File: config.mk
export PLATFORM = asap7
export DESIGN_NAME = fcvt_arbiter
export DESIGN_NICKNAME = d
export VERILOG_FILES = /design/src/rtl/floating_point_unit_pkg.sv /design/src/rtl/fcvt_arbiter_sync_fifo.sv /design/src/rtl/fcvt_arbiter.sv
export SDC_FILE = /design/constraint.sdc
export NUM_CORES = 1
export LEC_CHECK = 0
export ABC_AREA = 0
export BUFFER_PORTS_ARGS = -buffer_cell BUFx2_ASAP7_75t_R
export CORE_MARGIN = 1
export CORE_UTILIZATION = 52
export CORNER = WC
export DETAILED_ROUTE_END_ITERATION = 6
export PLACE_DENSITY = 0.83
export SLEW_MARGIN = 20
export SYNTH_ARGS = -nofsm -noshare
export SYNTH_HDL_FRONTEND = slang
export SYNTH_SLANG_ARGS = --single-unit
File: constraint.sdc
# times in ps, capacitances in fF
create_clock -name clk_i -period 506 [get_ports clk_i]
set_input_delay 75.9 -clock clk_i [delete_from_list [all_inputs] [get_ports clk_i]]
set_output_delay 75.9 -clock clk_i [all_outputs]
set_load 1 [all_outputs]
File: src/rtl/floating_point_unit_pkg.sv
// Shared FPU types: converter micro-ops, rounding side-band and the
// converter arbiter result record.
package floating_point_unit_pkg;

    localparam int unsigned FCVT_DATA_W    = 32;
    localparam int unsigned FCVT_TAG_MAX_W = 16;

    typedef enum logic [0:0] {
        INT2FLOAT = 1'b0,
        FLOAT2INT = 1'b1
    } fcvt_uop_t;

    typedef struct packed {
        logic guard;
        logic round;
        logic sticky;
    } round_bits_t;

    typedef logic [0:0] fcvt_req_id_t;

    // Tag is held zero-extended so one record type serves any TAG_WIDTH up to the max
    typedef struct packed {
        logic [FCVT_DATA_W-1:0]    result;
        logic [FCVT_TAG_MAX_W-1:0] tag;
        fcvt_req_id_t              req_id;
        logic                      round_enable;
        logic                      inexact;
        logic                      overflow;
        logic                      underflow;
        round_bits_t               round_bits;
    } fcvt_result_t;

    localparam int unsigned FCVT_RESULT_W = $bits(fcvt_result_t);

endpackage

File: src/rtl/fcvt_arbiter_sync_fifo.sv
// Synchronous FIFO with occupancy count; pointers wrap modulo a
// power-of-two depth, read data is the head entry.
module sync_fifo #(
    parameter int unsigned WIDTH = 8,
    parameter int unsigned DEPTH = 2
) (
    input  logic                     i_clk,
    input  logic                     i_rst,
    input  logic                     i_push,
    input  logic [WIDTH-1:0]         i_data,
    input  logic                     i_pop,
    output logic [WIDTH-1:0]         o_data,
    output logic                     o_full,
    output logic                     o_empty,
    output logic [$clog2(DEPTH):0]   o_count
);

    localparam int unsigned PTR_W = $clog2(DEPTH);
    localparam int unsigned CNT_W = PTR_W + 1;

    logic [WIDTH-1:0] r_mem [DEPTH];
    logic [PTR_W-1:0] r_wr_ptr;
    logic [PTR_W-1:0] r_rd_ptr;
    logic [CNT_W-1:0] r_count;
    logic             w_do_push;
    logic             w_do_pop;

    assign w_do_push = i_push && !o_full;
    assign w_do_pop  = i_pop && !o_empty;

    always_ff @(posedge i_clk) begin
        if (i_rst) begin
            r_wr_ptr <= '0;
            r_rd_ptr <= '0;
            r_count  <= '0;
        end else begin
            if (w_do_push) r_wr_ptr <= r_wr_ptr + PTR_W'(1);
            if (w_do_pop)  r_rd_ptr <= r_rd_ptr + PTR_W'(1);
            r_count <= r_count + CNT_W'(w_do_push) - CNT_W'(w_do_pop);
        end
    end

    // Storage needs no reset; validity is tracked by the count
    always_ff @(posedge i_clk) begin
        if (w_do_push) r_mem[r_wr_ptr] <= i_data;
    end

    assign o_data  = r_mem[r_rd_ptr];
    assign o_full  = (r_count == CNT_W'(DEPTH));
    assign o_empty = (r_count == '0);
    assign o_count = r_count;

endmodule

File: src/rtl/fcvt_arbiter.sv
// Round-robin arbiter sharing one int<->float converter between two
// requesters, with credit-controlled result buffering.
module fcvt_arbiter
    import floating_point_unit_pkg::*;
#(
    parameter int unsigned TAG_WIDTH  = 6,
    parameter int unsigned FIFO_DEPTH = 2
) (
    input  logic                               clk_i,
    input  logic                               rst_i,
    input  logic [1:0]                         req_valid_i,
    output logic [1:0]                         req_ready_o,
    input  logic [1:0][FCVT_DATA_W-1:0]        req_operand_i,
    input  fcvt_uop_t [1:0]                    req_operation_i,
    input  logic [1:0]                         req_signed_i,
    input  logic [1:0][TAG_WIDTH-1:0]          req_tag_i,
    output logic [FCVT_DATA_W-1:0]             cvt_operand_o,
    output fcvt_uop_t                          cvt_operation_o,
    output logic                               cvt_signed_o,
    output logic                               cvt_valid_o,
    output logic                               cvt_clk_en_o,
    input  logic [FCVT_DATA_W-1:0]             cvt_result_i,
    input  logic                               cvt_valid_i,
    input  logic                               cvt_round_enable_i,
    input  logic                               cvt_inexact_i,
    input  logic                               cvt_overflow_i,
    input  logic                               cvt_underflow_i,
    input  round_bits_t                        cvt_round_bits_i,
    output logic                               res_valid_o,
    input  logic                               res_ready_i,
    output fcvt_result_t                       res_data_o
);

    localparam int unsigned CNT_W = $clog2(FIFO_DEPTH) + 1;

    fcvt_req_id_t           r_prio;
    logic                   r_inflight;
    logic [TAG_WIDTH-1:0]   r_tag;
    fcvt_req_id_t           r_id;
    logic                   r_post_rst;
    logic                   r_err;

    logic [1:0]             w_grant;
    logic                   w_issue;
    fcvt_req_id_t           w_win;
    logic                   w_credit_ok;
    logic                   w_push;
    logic                   w_pop;
    logic                   w_full;
    logic                   w_empty;
    logic [CNT_W-1:0]       w_count;
    fcvt_result_t           w_push_data;
    fcvt_result_t           w_head;

    // A slot is reserved for the in-flight result so nothing is ever dropped
    assign w_credit_ok = (32'(w_count) + 32'(r_inflight)) < 32'(FIFO_DEPTH);

    always_comb begin
        w_grant = 2'b00;
        if (!rst_i && w_credit_ok) begin
            case (req_valid_i)
                2'b01:   w_grant = 2'b01;
                2'b10:   w_grant = 2'b10;
                2'b11:   w_grant = r_prio[0] ? 2'b10 : 2'b01;
                default: w_grant = 2'b00;
            endcase
        end
    end

    assign w_issue         = |w_grant;
    assign w_win           = w_grant[1];
    assign req_ready_o     = w_grant;
    assign cvt_valid_o     = w_issue;
    assign cvt_clk_en_o    = w_issue;
    assign cvt_operand_o   = req_operand_i[w_win];
    assign cvt_operation_o = req_operation_i[w_win];
    assign cvt_signed_o    = req_signed_i[w_win];

    // Priority only moves on contention; a lone requester leaves it untouched
    always_ff @(posedge clk_i) begin
        if (rst_i) begin
            r_prio     <= '0;
            r_inflight <= 1'b0;
            r_tag      <= '0;
            r_id       <= '0;
            r_post_rst <= 1'b1;
            r_err      <= 1'b0;
        end else begin
            r_post_rst <= 1'b0;
            r_inflight <= w_issue;
            if (w_issue) begin
                r_tag <= req_tag_i[w_win];
                r_id  <= w_win;
            end
            if (w_issue && (req_valid_i == 2'b11)) r_prio <= ~w_win;
            if (cvt_valid_i && !r_inflight && !r_post_rst) r_err <= 1'b1;
        end
    end

    assign w_push = cvt_valid_i && r_inflight && !rst_i;
    assign w_pop  = res_valid_o && res_ready_i;

    always_comb begin
        w_push_data              = '0;
        w_push_data.result       = cvt_result_i;
        w_push_data.tag          = FCVT_TAG_MAX_W'(r_tag);
        w_push_data.req_id       = r_id;
        w_push_data.round_enable = cvt_round_enable_i;
        w_push_data.inexact      = cvt_inexact_i;
        w_push_data.overflow     = cvt_overflow_i;
        w_push_data.underflow    = cvt_underflow_i;
        w_push_data.round_bits   = cvt_round_bits_i;
    end

    sync_fifo #(
        .WIDTH (FCVT_RESULT_W),
        .DEPTH (FIFO_DEPTH)
    ) u_res_fifo (
        .i_clk   (clk_i),
        .i_rst   (rst_i),
        .i_push  (w_push),
        .i_data  (w_push_data),
        .i_pop   (w_pop),
        .o_data  (w_head),
        .o_full  (w_full),
        .o_empty (w_empty),
        .o_count (w_count)
    );

    assign res_valid_o = !w_empty && !rst_i;
    assign res_data_o  = w_head;

    a_no_orphan_result: assert property (@(posedge clk_i) disable iff (rst_i) !r_err);
    a_no_push_on_full:  assert property (@(posedge clk_i) disable iff (rst_i) !(w_push && w_full));

endmodule

File: asap7_excerpts/config.mk
# From asap7/config.mk (excerpt)
# The design's config.mk overrides what is set with ?=.
export DONT_USE_CELLS          = *x1p*_ASAP7* *xp*_ASAP7*
export DONT_USE_CELLS          += SDF* ICG*
export MIN_ROUTING_LAYER       ?= M2
export MIN_CLK_ROUTING_LAYER   ?= M4
export MAX_ROUTING_LAYER       ?= M7
File: asap7_excerpts/tech.lef
# From asap7/lef/asap7_tech_1x_201209.lef (excerpt)
LAYER M2
  TYPE ROUTING ;
  DIRECTION HORIZONTAL ;
  WIDTH 0.018 ;
  PITCH 0.045 0.036 ;
END M2
LAYER M3
  TYPE ROUTING ;
  DIRECTION VERTICAL ;
  PITCH 0.036 ;
  WIDTH 0.018 ;
END M3
LAYER M4
  TYPE ROUTING ;
  DIRECTION HORIZONTAL ;
  PITCH 0.048 ;
  WIDTH 0.024 ;
END M4
LAYER M5
  TYPE ROUTING ;
  DIRECTION VERTICAL ;
  PITCH 0.048 ;
  WIDTH 0.024 ;
END M5
LAYER M6
  TYPE ROUTING ;
  DIRECTION HORIZONTAL ;
  PITCH 0.064 ;
  WIDTH 0.032 ;
END M6
LAYER M7
  TYPE ROUTING ;
  DIRECTION VERTICAL ;
  PITCH 0.064 ;
  WIDTH 0.032 ;
  TYPE ROUTING ;
  DIRECTION VERTICAL ;
END M7
# From asap7/lef/asap7sc7p5t_28_R_1x_220121a.lef (excerpt)
SITE asap7sc7p5t
  CLASS CORE ;
  SIZE 0.054 BY 0.270 ;
END asap7sc7p5t
File: asap7_excerpts/setRC.tcl
# From asap7/setRC.tcl (excerpt)
# Resistance in kohm and capacitance in fF, per um of wire. Final timing uses extracted values instead.
set_layer_rc -layer M2 -resistance 4.62311E-02 -capacitance 1.84542E-01
set_layer_rc -layer M3 -resistance 3.63251E-02 -capacitance 1.53955E-01
set_layer_rc -layer M4 -resistance 2.03083E-02 -capacitance 1.89434E-01
set_layer_rc -layer M5 -resistance 1.93005E-02 -capacitance 1.71593E-01
set_layer_rc -layer M6 -resistance 1.18619E-02 -capacitance 1.76146E-01
set_layer_rc -layer M7 -resistance 1.25311E-02 -capacitance 1.47030E-01
set_wire_rc -signal -resistance 3.23151E-02 -capacitance 1.73323E-01
set_wire_rc -clock -resistance 5.13971E-02 -capacitance 1.44549E-01
File: asap7_excerpts/cells.lib
/* Parts of the Liberty data used for synthesis and timing (excerpt, values as in the source). It
   holds, for a selection of cell families, the type with the most instances after synthesis of the
   first run. Some cells of the worst setup path after layout of the first run are included. Some of
   that path's arcs have their delay table, with only the index points near the path's slews and
   loads. Where several tables fit an arc's edges, the slowest sets its delay; tables that set no
   delay on this path are left out. The other tables are samples, cut to their first index points.
   Units and nominal conditions, the same in each file, are given once. Everything else is left out.
   */
/* asap7/lib/NLDM/asap7sc7p5t_AO_RVT_SS_nldm_211120.lib.gz */
library (asap7sc7p5t_AO_RVT_SS_nldm_211120) {
  delay_model : table_lookup;
  capacitive_load_unit (1,ff);
  leakage_power_unit : "1pW";
  time_unit : "1ps";
  voltage_unit : "1V";
  nom_temperature : 100;
  nom_voltage : 0.63;
  operating_conditions (PVT_0P63V_100C) {
    process : 1;
    temperature : 100;
    voltage : 0.63;
  }
  lu_table_template (delay_template_7x7_x1) {
    variable_1 : input_net_transition;
    variable_2 : total_output_net_capacitance;
  }
  cell (AO21x1_ASAP7_75t_R) {
    area : 0.08748;
    leakage_power () {
      value : 1595.57;
    }
    pin (Y) {
      direction : output;
      function : "(A1 * A2) + (B)";
      timing () {
        related_pin : "B";
        timing_sense : positive_unate;
        timing_type : combinational;
        when : "(!A1 * A2)";
        cell_fall (delay_template_7x7_x1) {
          index_1 ("5, 10, 20, 40");
          index_2 ("0.72, 1.44, 2.88");
          values ( \
            "31.2939, 35.9284, 43.8623", \
            "32.5565, 37.1781, 45.1118", \
            "34.9007, 39.5338, 47.4676", \
            "39.6074, 44.2429, 52.202" \
          );
        }
      }
    }
    pin (A1) {
      direction : input;
      capacitance : 0.514506;
      rise_capacitance : 0.514506;
      fall_capacitance : 0.50706;
    }
    pin (A2) {
      direction : input;
      capacitance : 0.528252;
      rise_capacitance : 0.528014;
      fall_capacitance : 0.528252;
    }
    pin (B) {
      direction : input;
      capacitance : 0.529141;
      rise_capacitance : 0.525341;
      fall_capacitance : 0.529141;
    }
  }
}
/* asap7/lib/NLDM/asap7sc7p5t_INVBUF_RVT_SS_nldm_220122.lib.gz */
library (asap7sc7p5t_INVBUF_RVT_SS_nldm_211120) {
  lu_table_template (delay_template_7x7_x1) {
    variable_1 : input_net_transition;
    variable_2 : total_output_net_capacitance;
  }
  cell (BUFx12f_ASAP7_75t_R) {
    area : 0.26244;
    pin (Y) {
      direction : output;
      function : "A";
      timing () {
        related_pin : "A";
        timing_sense : positive_unate;
        timing_type : combinational;
        cell_fall (delay_template_7x7_x1) {
          index_1 ("10, 20, 40, 80");
          index_2 ("5.76, 11.52");
          values ( \
            "25.4986, 28.969", \
            "29.0593, 32.5401", \
            "35.9052, 39.4659", \
            "45.8674, 49.6192" \
          );
        }
      }
    }
    pin (A) {
      direction : input;
      capacitance : 2.17579;
      rise_capacitance : 2.17579;
      fall_capacitance : 2.17482;
    }
  }
  cell (BUFx6f_ASAP7_75t_R) {
    area : 0.1458;
    pin (Y) {
      direction : output;
      function : "A";
      timing () {
        related_pin : "A";
        timing_sense : positive_unate;
        timing_type : combinational;
        cell_fall (delay_template_7x7_x1) {
          index_1 ("40, 80");
          index_2 ("5.76, 11.52");
          values ( \
            "39.0962, 44.7122", \
            "49.4843, 55.4354" \
          );
        }
      }
    }
    pin (A) {
      direction : input;
      capacitance : 1.11924;
      rise_capacitance : 1.11924;
      fall_capacitance : 1.11802;
    }
  }
  cell (INVx1_ASAP7_75t_R) {
    area : 0.04374;
    leakage_power () {
      value : 707.158;
    }
    pin (Y) {
      direction : output;
      function : "!A";
    }
    pin (A) {
      direction : input;
      capacitance : 0.578766;
      rise_capacitance : 0.578766;
      fall_capacitance : 0.578112;
    }
  }
}
/* asap7/lib/NLDM/asap7sc7p5t_OA_RVT_SS_nldm_211120.lib.gz */
library (asap7sc7p5t_OA_RVT_SS_nldm_211120) {
  power_lut_template (power_template_7x7_x1) {
    variable_1 : input_transition_time;
    variable_2 : total_output_net_capacitance;
  }
  cell (OA21x2_ASAP7_75t_R) {
    area : 0.10206;
    leakage_power () {
      value : 2495.68;
    }
    pin (Y) {
      direction : output;
      function : "(A1 * B) + (A2 * B)";
      internal_power () {
        related_pin : "B";
        when : "(!A1 * A2)";
        rise_power (power_template_7x7_x1) {
          index_1 ("5, 10, 20");
          index_2 ("1.44, 2.88");
          values ( \
            "0.137654, 0.143701", \
            "0.135728, 0.141562", \
            "0.132475, 0.137758" \
          );
        }
      }
    }
    pin (A1) {
      direction : input;
      capacitance : 0.513005;
      rise_capacitance : 0.508331;
      fall_capacitance : 0.513005;
    }
    pin (A2) {
      direction : input;
      capacitance : 0.542924;
      rise_capacitance : 0.542924;
      fall_capacitance : 0.542145;
    }
    pin (B) {
      direction : input;
      capacitance : 0.531608;
      rise_capacitance : 0.531608;
      fall_capacitance : 0.525547;
    }
  }
}
/* asap7/lib/NLDM/asap7sc7p5t_SEQ_RVT_SS_nldm_220123.lib */
library (asap7sc7p5t_SEQ_RVT_SS_nldm_220123) {
  lu_table_template (delay_template_7x7) {
    variable_1 : input_net_transition;
    variable_2 : total_output_net_capacitance;
  }
  power_lut_template (passive_power_template_7x1) {
    variable_1 : input_transition_time;
  }
  cell (DFFHQNx1_ASAP7_75t_R) {
    area : 0.2916;
    leakage_power () {
      value : 3148.24;
    }
    pin (QN) {
      direction : output;
      function : "IQN";
      timing () {
        related_pin : "CLK";
        timing_sense : non_unate;
        timing_type : rising_edge;
        cell_fall (delay_template_7x7) {
          index_1 ("20, 40, 80");
          index_2 ("0.72, 1.44");
          values ( \
            "74.375, 82.6789", \
            "81.2066, 89.5065", \
            "91.8459, 100.137" \
          );
        }
      }
    }
    pin (CLK) {
      direction : input;
      capacitance : 0.446638;
      rise_capacitance : 0.446567;
      fall_capacitance : 0.446638;
      internal_power () {
        when : "(!D * !QN)";
        fall_power (passive_power_template_7x1) {
          index_1 ("5, 10");
          values ( \
            "0.451302, 0.449199" \
          );
        }
      }
    }
    pin (D) {
      direction : input;
      capacitance : 0.524726;
      rise_capacitance : 0.524726;
      fall_capacitance : 0.518657;
    }
    ff (IQN,IQNN) {
      clocked_on : "CLK";
      next_state : "!D";
    }
  }
}
/* asap7/lib/NLDM/asap7sc7p5t_SIMPLE_RVT_SS_nldm_211120.lib.gz */
library (asap7sc7p5t_SIMPLE_RVT_SS_nldm_211120) {
  lu_table_template (delay_template_7x7_x1) {
    variable_1 : input_net_transition;
    variable_2 : total_output_net_capacitance;
  }
  cell (AND2x2_ASAP7_75t_R) {
    area : 0.08748;
    pin (Y) {
      direction : output;
      function : "(A * B)";
      timing () {
        related_pin : "A";
        timing_sense : positive_unate;
        timing_type : combinational;
        cell_fall (delay_template_7x7_x1) {
          index_1 ("20, 40");
          index_2 ("1.44, 2.88, 5.76");
          values ( \
            "34.9035, 39.6551, 47.6741", \
            "42.3114, 47.0452, 55.0957" \
          );
        }
      }
    }
    pin (A) {
      direction : input;
      capacitance : 0.447496;
      rise_capacitance : 0.447496;
      fall_capacitance : 0.437154;
    }
    pin (B) {
      direction : input;
      capacitance : 0.490388;
      rise_capacitance : 0.489888;
      fall_capacitance : 0.490388;
    }
  }
  cell (AND2x4_ASAP7_75t_R) {
    area : 0.1458;
    pin (Y) {
      direction : output;
      function : "(A * B)";
      timing () {
        related_pin : "A";
        timing_sense : positive_unate;
        timing_type : combinational;
        cell_fall (delay_template_7x7_x1) {
          index_1 ("10, 20");
          index_2 ("2.88, 5.76");
          values ( \
            "30.2668, 34.9419", \
            "33.8165, 38.4801" \
          );
        }
      }
    }
    pin (A) {
      direction : input;
      capacitance : 0.952813;
      rise_capacitance : 0.952813;
      fall_capacitance : 0.933266;
    }
    pin (B) {
      direction : input;
      capacitance : 0.914873;
      rise_capacitance : 0.914334;
      fall_capacitance : 0.914873;
    }
  }
  cell (OR5x1_ASAP7_75t_R) {
    area : 0.11664;
    pin (Y) {
      direction : output;
      function : "(A) + (B) + (C) + (D) + (E)";
      timing () {
        related_pin : "A";
        timing_sense : positive_unate;
        timing_type : combinational;
        cell_fall (delay_template_7x7_x1) {
          index_1 ("10, 20, 40");
          index_2 ("1.44, 2.88, 5.76");
          values ( \
            "66.3251, 77.5242, 95.5516", \
            "67.8923, 79.1047, 97.1537", \
            "72.0665, 83.26, 101.309" \
          );
        }
      }
    }
    pin (A) {
      direction : input;
      capacitance : 0.483058;
      rise_capacitance : 0.483058;
      fall_capacitance : 0.480976;
    }
    pin (B) {
      direction : input;
      capacitance : 0.434739;
      rise_capacitance : 0.428503;
      fall_capacitance : 0.434739;
    }
    pin (C) {
      direction : input;
      capacitance : 0.433194;
      rise_capacitance : 0.425076;
      fall_capacitance : 0.433194;
    }
    pin (D) {
      direction : input;
      capacitance : 0.434474;
      rise_capacitance : 0.424912;
      fall_capacitance : 0.434474;
    }
    pin (E) {
      direction : input;
      capacitance : 0.47167;
      rise_capacitance : 0.461119;
      fall_capacitance : 0.47167;
    }
  }
}
; ---- The excerpt's cells in the synthesized netlist of the first run
[synth_cells_by_type]
columns = cell_type, count, total_area_um2
row1 = DFFHQNx1, 106, 30.910
row2 = INVx1, 99, 4.330
row3 = OA21x2, 97, 9.900
row4 = AO21x1, 75, 6.561
row5 = AND2x2, 38, 3.324
row6 = BUFx6f, 4, 0.583
row7 = OR5x1, 1, 0.117
row8 = other types (20), 256, 24.217
row9 = all cells, 676, 79.942

; ---- Worst setup path after layout of the first run, arc by arc
; Extracted parasitics: loads include the wires, and delays are computed at the effective capacitance, not at the whole load.
[layout_launch]
kind = register to output
launch_clk_at_ps = 96.2
[layout_path_arcs]
columns = cell_type, arc, edges, input_wire_delay_ps, in_slew_ps, output_load_fF, cell_delay_ps, t_out_ps
row1 = DFFHQNx1, CLK to QN, rise to fall, 0.0, 46.6, 1.29, 89.4, 185.6
row2 = AND2x2, A to Y, fall to fall, 0.1, 37.8, 1.49, 41.6, 227.3
row3 = OR5x1, A to Y, fall to fall, 0.2, 15.9, 3.50, 82.1, 309.7
row4 = BUFx6f, A to Y, fall to fall, 0.3, 56.5, 7.42, 44.6, 354.6
row5 = BUFx12f, A to Y, fall to fall, 1.0, 22.2, 9.61, 31.7, 387.3
row6 = AND2x4, A to Y, fall to fall, 0.8, 17.4, 0.86, 29.6, 417.7
row7 = AO21x1, B to Y, fall to fall, 0.1, 10.1, 1.08, 34.8, 452.7
row8 = BUFx3, A to Y, fall to fall, 0.1, 18.7, 1.16, 28.9, 481.7
[layout_capture]
arrival_time_ps = 481.8
required_time_ps = 430.1
path_slack_ps = -51.7

==> impl_metrics.yaml, run 1 <==
clocking:
  cts_buffers: 9
  cts_tree: "done"
  cts.clk_slew.worst_paths_ps: 47
  root_buffer: "BUFx4"
  max-clock-path-buffers: 2
  cts_hold_buf: 0
  clock_latency_ps: 96
  h-tree-depth: 3
  cts_sinks: 106
logic_synthesis:
  syn_inst: 676
  synth_area_per_cell_um2: 0.118
  yosys_warnings: 1
  ys_types: 27
  synth_top_area_share_pct: 38.7
  syn-cell-area_um2: 79.9
  ys_seq_area_share_pct: 38.7
  synth_area_leader_cell: "DFFHQNx1"
  synth-seq-cells: 106
  netlist_top_cells_area: "DFFHQNx1 (39%), OA21x2 (12%), AO21x1 (8.2%), AND4x1 (6.1%), OR4x1 (6.1%)"
place:
  numPortBuffers: 209
  placedInstanceArea_um2: 93.7
  dpl.hpwl_um: 1320
  gp_congestion: 0.602
die:
  num_rows: 45
  core_um2: 150
  die_area_um2: 207
  die_w_um: 14.4
  initial_core_util_pct: 53.2
  fp.dieH_um: 14.4
  ios: 220
detailed_routing:
  ant_nets: 0
  wirelength_um: 1960
  dr.pass1.iters: 4
  drtIter0Drc: 130
  via_count: 6734
  wl_per_cell_um: 2.05
  viasPerCell: 7.01
  drc: 0
timing:
  tns_ps: -1449
  slew_violations: 0
  post-route-period-util_pct: 110
  fin_ws_ps: -51.7
  rsz0062_at_grt: "yes"
  fin_worst_skew_ps: 7.64
  worstMarginPinSlew_ps: 228
  fin_crit_ps: 558
  fmax_ghz: 1.79
  relSlewSlack_pct: 28.9
  setup_viol: 35
  finalHoldViolations: 0
critical_path:
  startpoint_type: "flip-flop"
  critPathArrivalTime_ps: 482
  worstPathMaxFanout: 8
  path_buf_inv: 3
  cpPeakStageDelay_ps: 89
  rrSetupSlack_ps: 57
  worstPathCellList: "AND2x2, OR5x1, BUFx6f, BUFx12f, AND2x4, AO21x1, BUFx3"
  critPathKind: "reg -> out"
  critPathCaptureType: "primary output"
  crit_path_top_delay_cell: "DFFHQNx1"
  crit_family: "simple AND/OR/NAND/NOR gates"
  cp.required_ps: 430
global_route:
  gr-max-usage-layer: "M2"
  m3_usage_pct: 22.2
  grt-ovfl-total: 0
  gr-usage-all-layers_pct: 11.0
  use_m4_pct: 4.59
  grt_first_pass_wirelength_um: 3040
  grt_max_degree: 94
  m2_usage_pct: 22.5
  grt_pass1_vias: 6613
pwr:
  comb_power_share_pct: 34.8
  pwr_density_cell_mw_per_mm2: 6460
  power_switching_mw: 0.179
  p_seq_share_pct: 48.6
  finalPower_mw: 0.643
  power.leakage_nw: 1180
  vdd_ir_drop_max_uv: 1930
  internal_power_mw: 0.462
  swShare_pct: 27.9
  power_frac_clock_pct: 16.6
final_layout:
  diodes: 0
  fillCellCount: 762
  layout-drive-gt1-share_pct: 46.7
  layout.nets: 990
  fin_area_um2: 99.5
  syn_to_final_growth_pct: 24.5
flow_run:
  maxCapViolCount: 0
min_path:
  hold_class: "in -> reg"
outcome:
  violations: "negative setup slack"
  status: "complete, but fails checks"
-- routing by layer --
metal | vias up | wire length, um
M7 | - | 0
M6 | 0 | 0
M5 | 0 | 103
M4 | 118 | 265
M3 | 530 | 940
M2 | 3447 | 654
M1 | 2639 | -
-- kinds of logic (layout without fill, tap and decap cells) --
logic type	Yosys count	in the layout	synth area share (%)
flip-flops	106	106	38.7
AO/OA/AOI/OAI	196	196	24.5
buffers and inverters	175	360	13.1
AND/OR/NAND/NOR	196	196	23.3
XOR/XNOR	2	2	0.401
other	1	10	0.0547
-- power by group through the flow --
stage	registers (mW)	logic [mW]	clock network [mW]
after global routing	0.315	0.235	0.113
after detailed placement	0.322	0.213	0
final	0.312	0.224	0.106
after floorplan	0.319	0.160	0
after CTS	0.313	0.219	0.107
after global placement	0.321	0.210	0
-- worst reg2reg max path, stage delays in order, from the launching register on --
cell	delay, ps
DFFHQNx1	91
BUFx2	51
INVx1	30
OA211x2	49
BUFx2	99
AND4x1	83
AO21x1	27
-- placed cells by master (no fill, tap or decap), types with 2 or more instances in the layout --
master,n
BUFx2,192
DFFHQNx1,104
INVx1,98
OA21x2,97
AO21x1,75
AND4x1,48
NAND2x1,48
OR4x1,48
BUFx3,38
AND2x2,21
AND2x4,17
AO22x1,11
AOI21x1,10
TIELOx1,10
BUFx4,9
AND3x1,5
NOR2x1,4
BUFx4f,4
BUFx12f,4
INVx5,3
INVx8,3
INVx2,2
OR2x2,2
XNOR2x2,2
DFFHQNx3,2
BUFx10,2
BUFx5,2
-- sequential cells by signal, summed over array words and instances, names as in the netlist, named ones only --
signal               cells
u_res_fifo.r_mem        92
r_prio                   1
r_id                     1
u_res_fifo.r_rd_ptr      1
r_tag                    6
u_res_fifo.o_count       2
u_res_fifo.r_wr_ptr      1
r_inflight               1
-- area by class of cell --
type	instances	area (um^2)	share of cell area (%)
Timing Repair Buffer	238	19.0	19.1
Inverter	101	4.59	4.62
Sequential cell	106	31.0	31.1
Clock buffer	14	1.55	1.55
Tap cell	90	2.62	2.64
Timing Repair inverter	5	0.627	0.630
Clock inverter	2	0.204	0.205
Multi-Input combinational cell	394	39.5	39.7
Tie cell	10	0.437	0.440
-- cells in the mapped netlist, drive strengths merged --
master  instances
DFFHQN        106
INV           101
OA21           97
AO21           75
BUF            74
AND4           48
NAND2          48
OR4            48
AND2           38
AO22           11
AOI21          10
AND3            5
NOR2            4
OR2             2
XNOR2           2
AND5            1
AO211           1
AO222           1
OA211           1
OR3             1
OR5             1
TIELO           1
-- worst paths after layout --
kind | depth (start not counted) | to | startpoint
setup reg to reg | 6 | u_res_fifo.r_mem[0][43] | u_res_fifo.o_count[0]
setup / recovery | 7 | cvt_operand_o[21] | r_prio
hold / removal | 2 | r_tag[3] | req_tag_i[3]
hold reg to reg | 1 | u_res_fifo.r_mem[0][14] | u_res_fifo.r_mem[0][14]
-- per-stage QoR --
step | utilization (%) | hold slack, ps | setup slack (ps) | instances
finish | 66.2 | 19.4 | -51.7 | 960
global route | 66.2 | 12.1 | -63.8 | 960
CTS | 64.7 | 16.3 | -38.6 | 954
detailed placement | 62.4 | 80.7 | 21.7 | 928
global placement | 62.4 | 79.5 | 28.6 | 928
floorplan | - | 77.1 | 92.5 | 685
-- repair_timing --
action / in CTS / in global routing
pin swaps: 12 / 8
setup buffers: 6 / 2
resized for setup: 41 / 49
gates cloned: 4 / 4
setup endpoints to repair: 40 / 79
Note: power is estimated with default switching activity, not from simulation.
==> run 2, diff against run 1 <==
--- a/config.mk
+++ b/config.mk
@@ -10,6 +10,7 @@
 export CORE_MARGIN = 1
 export CORE_UTILIZATION = 52
 export CORNER = WC
+export CTS_BUF_LIST = BUFx16f_ASAP7_75t_R
 export DETAILED_ROUTE_END_ITERATION = 6
 export PLACE_DENSITY = 0.83
 export SLEW_MARGIN = 20
==> run 2 against run 1 <==
  * Critical endpoint is now cvt_operand_o[27]
  * Sequential cell count did not move
  * Register-to-register slack better by 8 ps
  * Total power rose by 10%
  * Setup slack improved by 40 ps
  * Hold slack better by 36 ps
  * Clock power increased by 63%
  * Clock skew decreased by 1.4 ps
  * The run still ends with negative setup slack unresolved
  * Largest power group unchanged
  * Non-clock buffer count fell by 2
  * Combinational power down 3%
  * First-iteration DRC count grew 26%
  * Highest routed layer unchanged
==> impl_metrics.yaml, run 2 (synthesis results as in run 1) <==
outcome:
  status: "complete, but fails checks"
  violations: "negative setup slack"
timing:
  relSlewSlack_pct: 28.6
  rsz0062_at_grt: "yes"
  fin_ws_ps: -12.0
  fmax_ghz: 1.93
  slew_violations: 0
  finalHoldViolations: 0
  worstMarginPinSlew_ps: 228
  fin_worst_skew_ps: 6.24
  fin_crit_ps: 518
  post-route-period-util_pct: 102
  setup_viol: 32
detailed_routing:
  wl_per_cell_um: 2.00
  viasPerCell: 7.01
  via_count: 6692
  dr.pass1.iters: 4
  wirelength_um: 1910
  drc: 0
  drtIter0Drc: 164
  ant_nets: 0
place:
  placedInstanceArea_um2: 93.7
  dpl.hpwl_um: 1320
  numPortBuffers: 209
  gp_congestion: 0.602
  dp_cells: 928
die:
  fp.dieH_um: 14.4
  ios: 220
  num_rows: 45
  initial_core_util_pct: 53.2
  die_w_um: 14.4
  core_um2: 150
  die_area_um2: 207
critical_path:
  critPathKind: "reg -> out"
  critPathCaptureType: "primary output"
  path_common_cell: "AND2x2"
  critPathArrivalTime_ps: 442
  cp.required_ps: 430
  path_buf_inv: 2
  worstPathMaxFanout: 17
  startpoint_type: "flip-flop"
  worstPathCellList: "AND2x2, OR5x2, BUFx6f, AND2x2, AO21x1, BUFx2"
  crit_family: "simple AND/OR/NAND/NOR gates"
  cpPeakStageDelay_ps: 97
  crit_path_top_delay_cell: "OR5x2"
clocking:
  h-tree-depth: 3
  cts_tree: "done"
  cts.clk_slew.worst_paths_ps: 20
  root_buffer: "BUFx16f"
  cts_buffers: 9
  cts_sinks: 106
  max-clock-path-buffers: 2
  clock_latency_ps: 67
final_layout:
  syn_to_final_growth_pct: 24.0
  layout-drive-gt1-share_pct: 46.4
  layout.nets: 985
  most-common-layout-cells: "BUFx2 (218), DFFHQNx1 (104), INVx1 (99)"
  regMostFlops: "u_res_fifo.r_mem"
  layout_commonest_cell: "BUFx2"
  largest_register_ffs: 92
  diodes: 0
  finalNonFillerCells: 955
  fin_area_um2: 99.1
global_route:
  grt-ovfl-total: 0
  grt_max_degree: 94
  gr-usage-all-layers_pct: 10.8
  grt_first_pass_wirelength_um: 2980
  grt_pass1_vias: 6547
min_path:
  hold_class: "in -> reg"
pwr:
  pwr_density_cell_mw_per_mm2: 7130
  power.leakage_nw: 1160
  vdd_ir_drop_max_uv: 2740
flow_run:
  maxCapViolCount: 0
## run 2: cell types whose count changed in the layout (fill, tap and decap cells not counted), moves of 2 or more
cell,delta
BUFx6f,+2
INVx8,-3
AND2x2,+9
BUFx2,+26
BUFx4,-9
BUFx16f,+9
BUFx3,-25
INVx2,+4
BUFx12f,-4
AND2x4,-9
BUFx4f,-4
## run 2: routing by layer
layer,vias up,wire length [um],track usage (%)
M4,111,267,5.12
M7,-,0,0
M2,3398,641,22.2
M3,554,898,21.5
M6,0,0,0
M1,2629,-,-
M5,0,99,3.73
## run 2: power by group
group          internal (mW)  total (mW)  switching (mW)
sequential             0.291       0.316          0.0246
combinational          0.127       0.218          0.0903
clock                 0.0993       0.173          0.0734
## run 2: final timing paths
check | startpoint | to | slack (ps) | cells after the start
max | r_prio | cvt_operand_o[27] | -12 | 6
min reg2reg | u_res_fifo.r_mem[0][14] | u_res_fifo.r_mem[0][14] | 81 | 1
max reg2reg | u_res_fifo.o_count[0] | u_res_fifo.r_mem[0][34] | 65 | 6
min | req_tag_i[3] | r_tag[3] | 56 | 2
## run 2: through the flow
step	hold WS (ps)	utilization (%)	setup TNS [ps]	total power, mW	setup WS, ps
after floorplan	77.1	-	0	0.478	92.5
final	55.6	66.0	-242	0.707	-12.0
after detailed placement	80.7	62.4	0	0.535	21.7
after global placement	79.5	62.4	0	0.530	28.6
after global routing	52.8	66.0	-655	0.728	-23.8
after CTS	53.2	65.0	-9.46	0.706	-1.79
## run 2: area by class of cell
cell class / count / area [um^2]
Inverter: 101 / 4.52
Fill cell: 772 / 51.1
Sequential cell: 106 / 31.0
Clock inverter: 7 / 0.481
Tie cell: 10 / 0.437
Timing Repair inverter: 2 / 0.408
Tap cell: 90 / 2.62
Timing Repair Buffer: 236 / 17.8
Clock buffer: 9 / 2.89
Multi-Input combinational cell: 394 / 39.0
## run 2: what timing repair did
item                       in CTS  in global routing
pin swaps                       1                  2
cloned                          2                  2
setup buffers                   2                  5
setup endpoints to repair      34                 34
resized for setup              10                 24
hold buffers                    0                  0
==> run 3, diff against run 2 <==
--- a/config.mk
+++ b/config.mk
@@ -7,6 +7,7 @@
 export LEC_CHECK = 0
 export ABC_AREA = 0
 export BUFFER_PORTS_ARGS = -buffer_cell BUFx2_ASAP7_75t_R
+export CORE_ASPECT_RATIO = 0.5
 export CORE_MARGIN = 1
 export CORE_UTILIZATION = 52
 export CORNER = WC
==> run 3 against run 2 <==
  * Critical path type unchanged
  * Count of clock-buffer cells in the layout up 1
  * Largest cell class unchanged
  * Sequential share of layout area up 0.17 points
  * Design area down 0.54%
  * Critical endpoint is now cvt_operand_o[26]
  * Critical path depth up 1
  * The run still ends with negative setup slack unresolved
  * Sequential cell count unchanged
  * Maximum frequency down 2.1%
  * Largest power group unchanged
  * Sequential power about the same
==> impl_metrics.yaml, run 3 (synthesis results as in run 1) <==
clocking:
  clock_latency_ps: 68
  h-tree-depth: 3
  cts.clk_slew.worst_paths_ps: 18
  max-clock-path-buffers: 2
  cts_sinks: 106
  cts_tree: "done"
  cts_buffers: 9
  root_buffer: "BUFx16f"
detailed_routing:
  drtIter0Drc: 122
  drc: 0
  via_count: 6595
  dr.pass1.iters: 4
  wl_per_cell_um: 2.06
  wirelength_um: 1910
  ant_nets: 0
  viasPerCell: 7.13
critical_path:
  worstPathMaxFanout: 8
  critPathKind: "reg -> out"
  crit_path_top_delay_cell: "OR5x2"
  critPathCaptureType: "primary output"
  r2r_cells: 6
  startpoint_type: "flip-flop"
  cpPeakStageDelay_ps: 84
  timing.rr.start: "u_res_fifo.o_count[0]"
  critPathArrivalTime_ps: 453
  cp.required_ps: 430
  path_buf_inv: 3
  crit_family: "simple AND/OR/NAND/NOR gates"
  worstPathCellList: "AND2x2, OR5x2, BUFx6f, BUFx6f, AND2x2, AO21x1, BUFx2"
  rrSetupSlack_ps: 61
  worst_r2r_endpoint: "u_res_fifo.r_mem[1][19]"
final_layout:
  layout.nets: 981
  finalNonFillerCells: 925
  most-common-layout-cells: "BUFx2 (202), DFFHQNx1 (104), INVx1 (100)"
  layout_commonest_cell: "BUFx2"
  fillCellCount: 799
  regMostFlops: "u_res_fifo.r_mem"
  diodes: 0
  largest_register_ffs: 92
  layout-drive-gt1-share_pct: 46.0
  syn_to_final_growth_pct: 23.3
place:
  numPortBuffers: 209
  dp_cells: 901
  gp_congestion: 0.612
  dpl.hpwl_um: 1330
global_route:
  gr-usage-all-layers_pct: 10.8
  use_m4_pct: 3.96
  m2_usage_pct: 23.5
  grt_first_pass_wirelength_um: 2920
  grt_pass1_vias: 6180
  grt-ovfl-total: 0
  gr-max-usage-layer: "M2"
  grt_max_degree: 77
  m3_usage_pct: 21.2
pwr:
  power.leakage_nw: 1170
  pwr_density_cell_mw_per_mm2: 7300
  vdd_ir_drop_max_uv: 3360
timing:
  finalHoldViolations: 0
  fin_worst_skew_ps: 5.53
  fin_ws_ps: -23.0
  worstMarginPinSlew_ps: 199
  fin_crit_ps: 529
  post-route-period-util_pct: 105
  slew_violations: 0
  setup_viol: 34
  fmax_ghz: 1.89
  rsz0062_at_grt: "yes"
  tns_ps: -610
  relSlewSlack_pct: 37.8
min_path:
  hold_depth: 2
  hold_class: "in -> reg"
  worstHoldStart: "req_tag_i[3]"
  min_to: "r_tag[3]"
die:
  ios: 220
  initial_core_util_pct: 52.9
  num_rows: 32
  die_area_um2: 210
  core_um2: 151
  die_w_um: 19.5
  fp.dieH_um: 10.8
flow_run:
  maxCapViolCount: 0
outcome:
  violations: "negative setup slack"
  status: "complete, but fails checks"
==> run 3: changes by cell type in the layout (fill, tap and decap cells not counted), moves of 4 or more <==
cell,previous run,this run
BUFx3,13,22
BUFx6f,3,7
INVx2,6,2
BUFx2,218,202
==> run 3: metal layers <==
layer	vias up	wire length, um
M3	526	853
M4	120	250
M1	2621	-
M5	0	112
M6	0	0
M7	-	0
M2	3328	693
==> run 3: final cells by class <==
| type | instances | area (um^2) | area share, % |
|---|---|---|---|
| Clock inverter | 6 | 0.481 | 0.488 |
| Tap cell | 64 | 1.87 | 1.89 |
| Sequential cell | 106 | 31.0 | 31.4 |
| Timing Repair Buffer | 234 | 18.2 | 18.4 |
| Tie cell | 10 | 0.437 | 0.444 |
| Multi-Input combinational cell | 394 | 38.9 | 39.5 |
| Inverter | 101 | 4.51 | 4.57 |
| Clock buffer | 10 | 3.21 | 3.25 |
==> run 3: per-stage QoR <==
| stage | power (mW) | cell area, um^2 | utilization, % | setup WS (ps) | hold WS (ps) |
|---|---|---|---|---|---|
| after global placement | 0.531 | 93.2 | 61.7 | 19.7 | 79.0 |
| after floorplan | 0.478 | 80.3 | - | 92.5 | 77.1 |
| after global routing | 0.741 | 98.6 | 65.2 | -34.1 | 52.1 |
| after CTS | 0.721 | 98.2 | 65.0 | -15.7 | 54.6 |
| after detailed placement | 0.534 | 93.2 | 61.7 | 16.6 | 80.6 |
| final | 0.720 | 98.6 | 65.2 | -23.0 | 56.2 |
==> run 3: what timing repair did <==
action | 4_1_cts | 5_1_grt
setup buffers | 4 | 1
hold buffers | 0 | 0
setup endpoints to repair | 35 | 34
gates cloned | 3 | 0
pin swaps | 2 | 1
gates resized for setup | 29 | 8
==> run 3: report_power, final <==
| part | switching (mW) | internal (mW) | total [mW] |
|---|---|---|---|
| registers | 0.0252 | 0.291 | 0.316 |
| clock network | 0.0760 | 0.110 | 0.187 |
| logic | 0.0882 | 0.128 | 0.217 |
| total | 0.189 | 0.529 | 0.720 |
==> run 3: worst max path at each step <==
stage,startpoint,to,slack (ps),cells after the start
after global routing,r_prio,cvt_operand_o[26],-34,7
after CTS,r_prio,cvt_operand_o[16],-16,7
final,r_prio,cvt_operand_o[26],-23,7
after floorplan,r_prio,cvt_operand_o[22],93,6
after detailed placement,req_valid_i[0],cvt_operand_o[22],17,6
after global placement,req_valid_i[0],cvt_operand_o[4],20,7
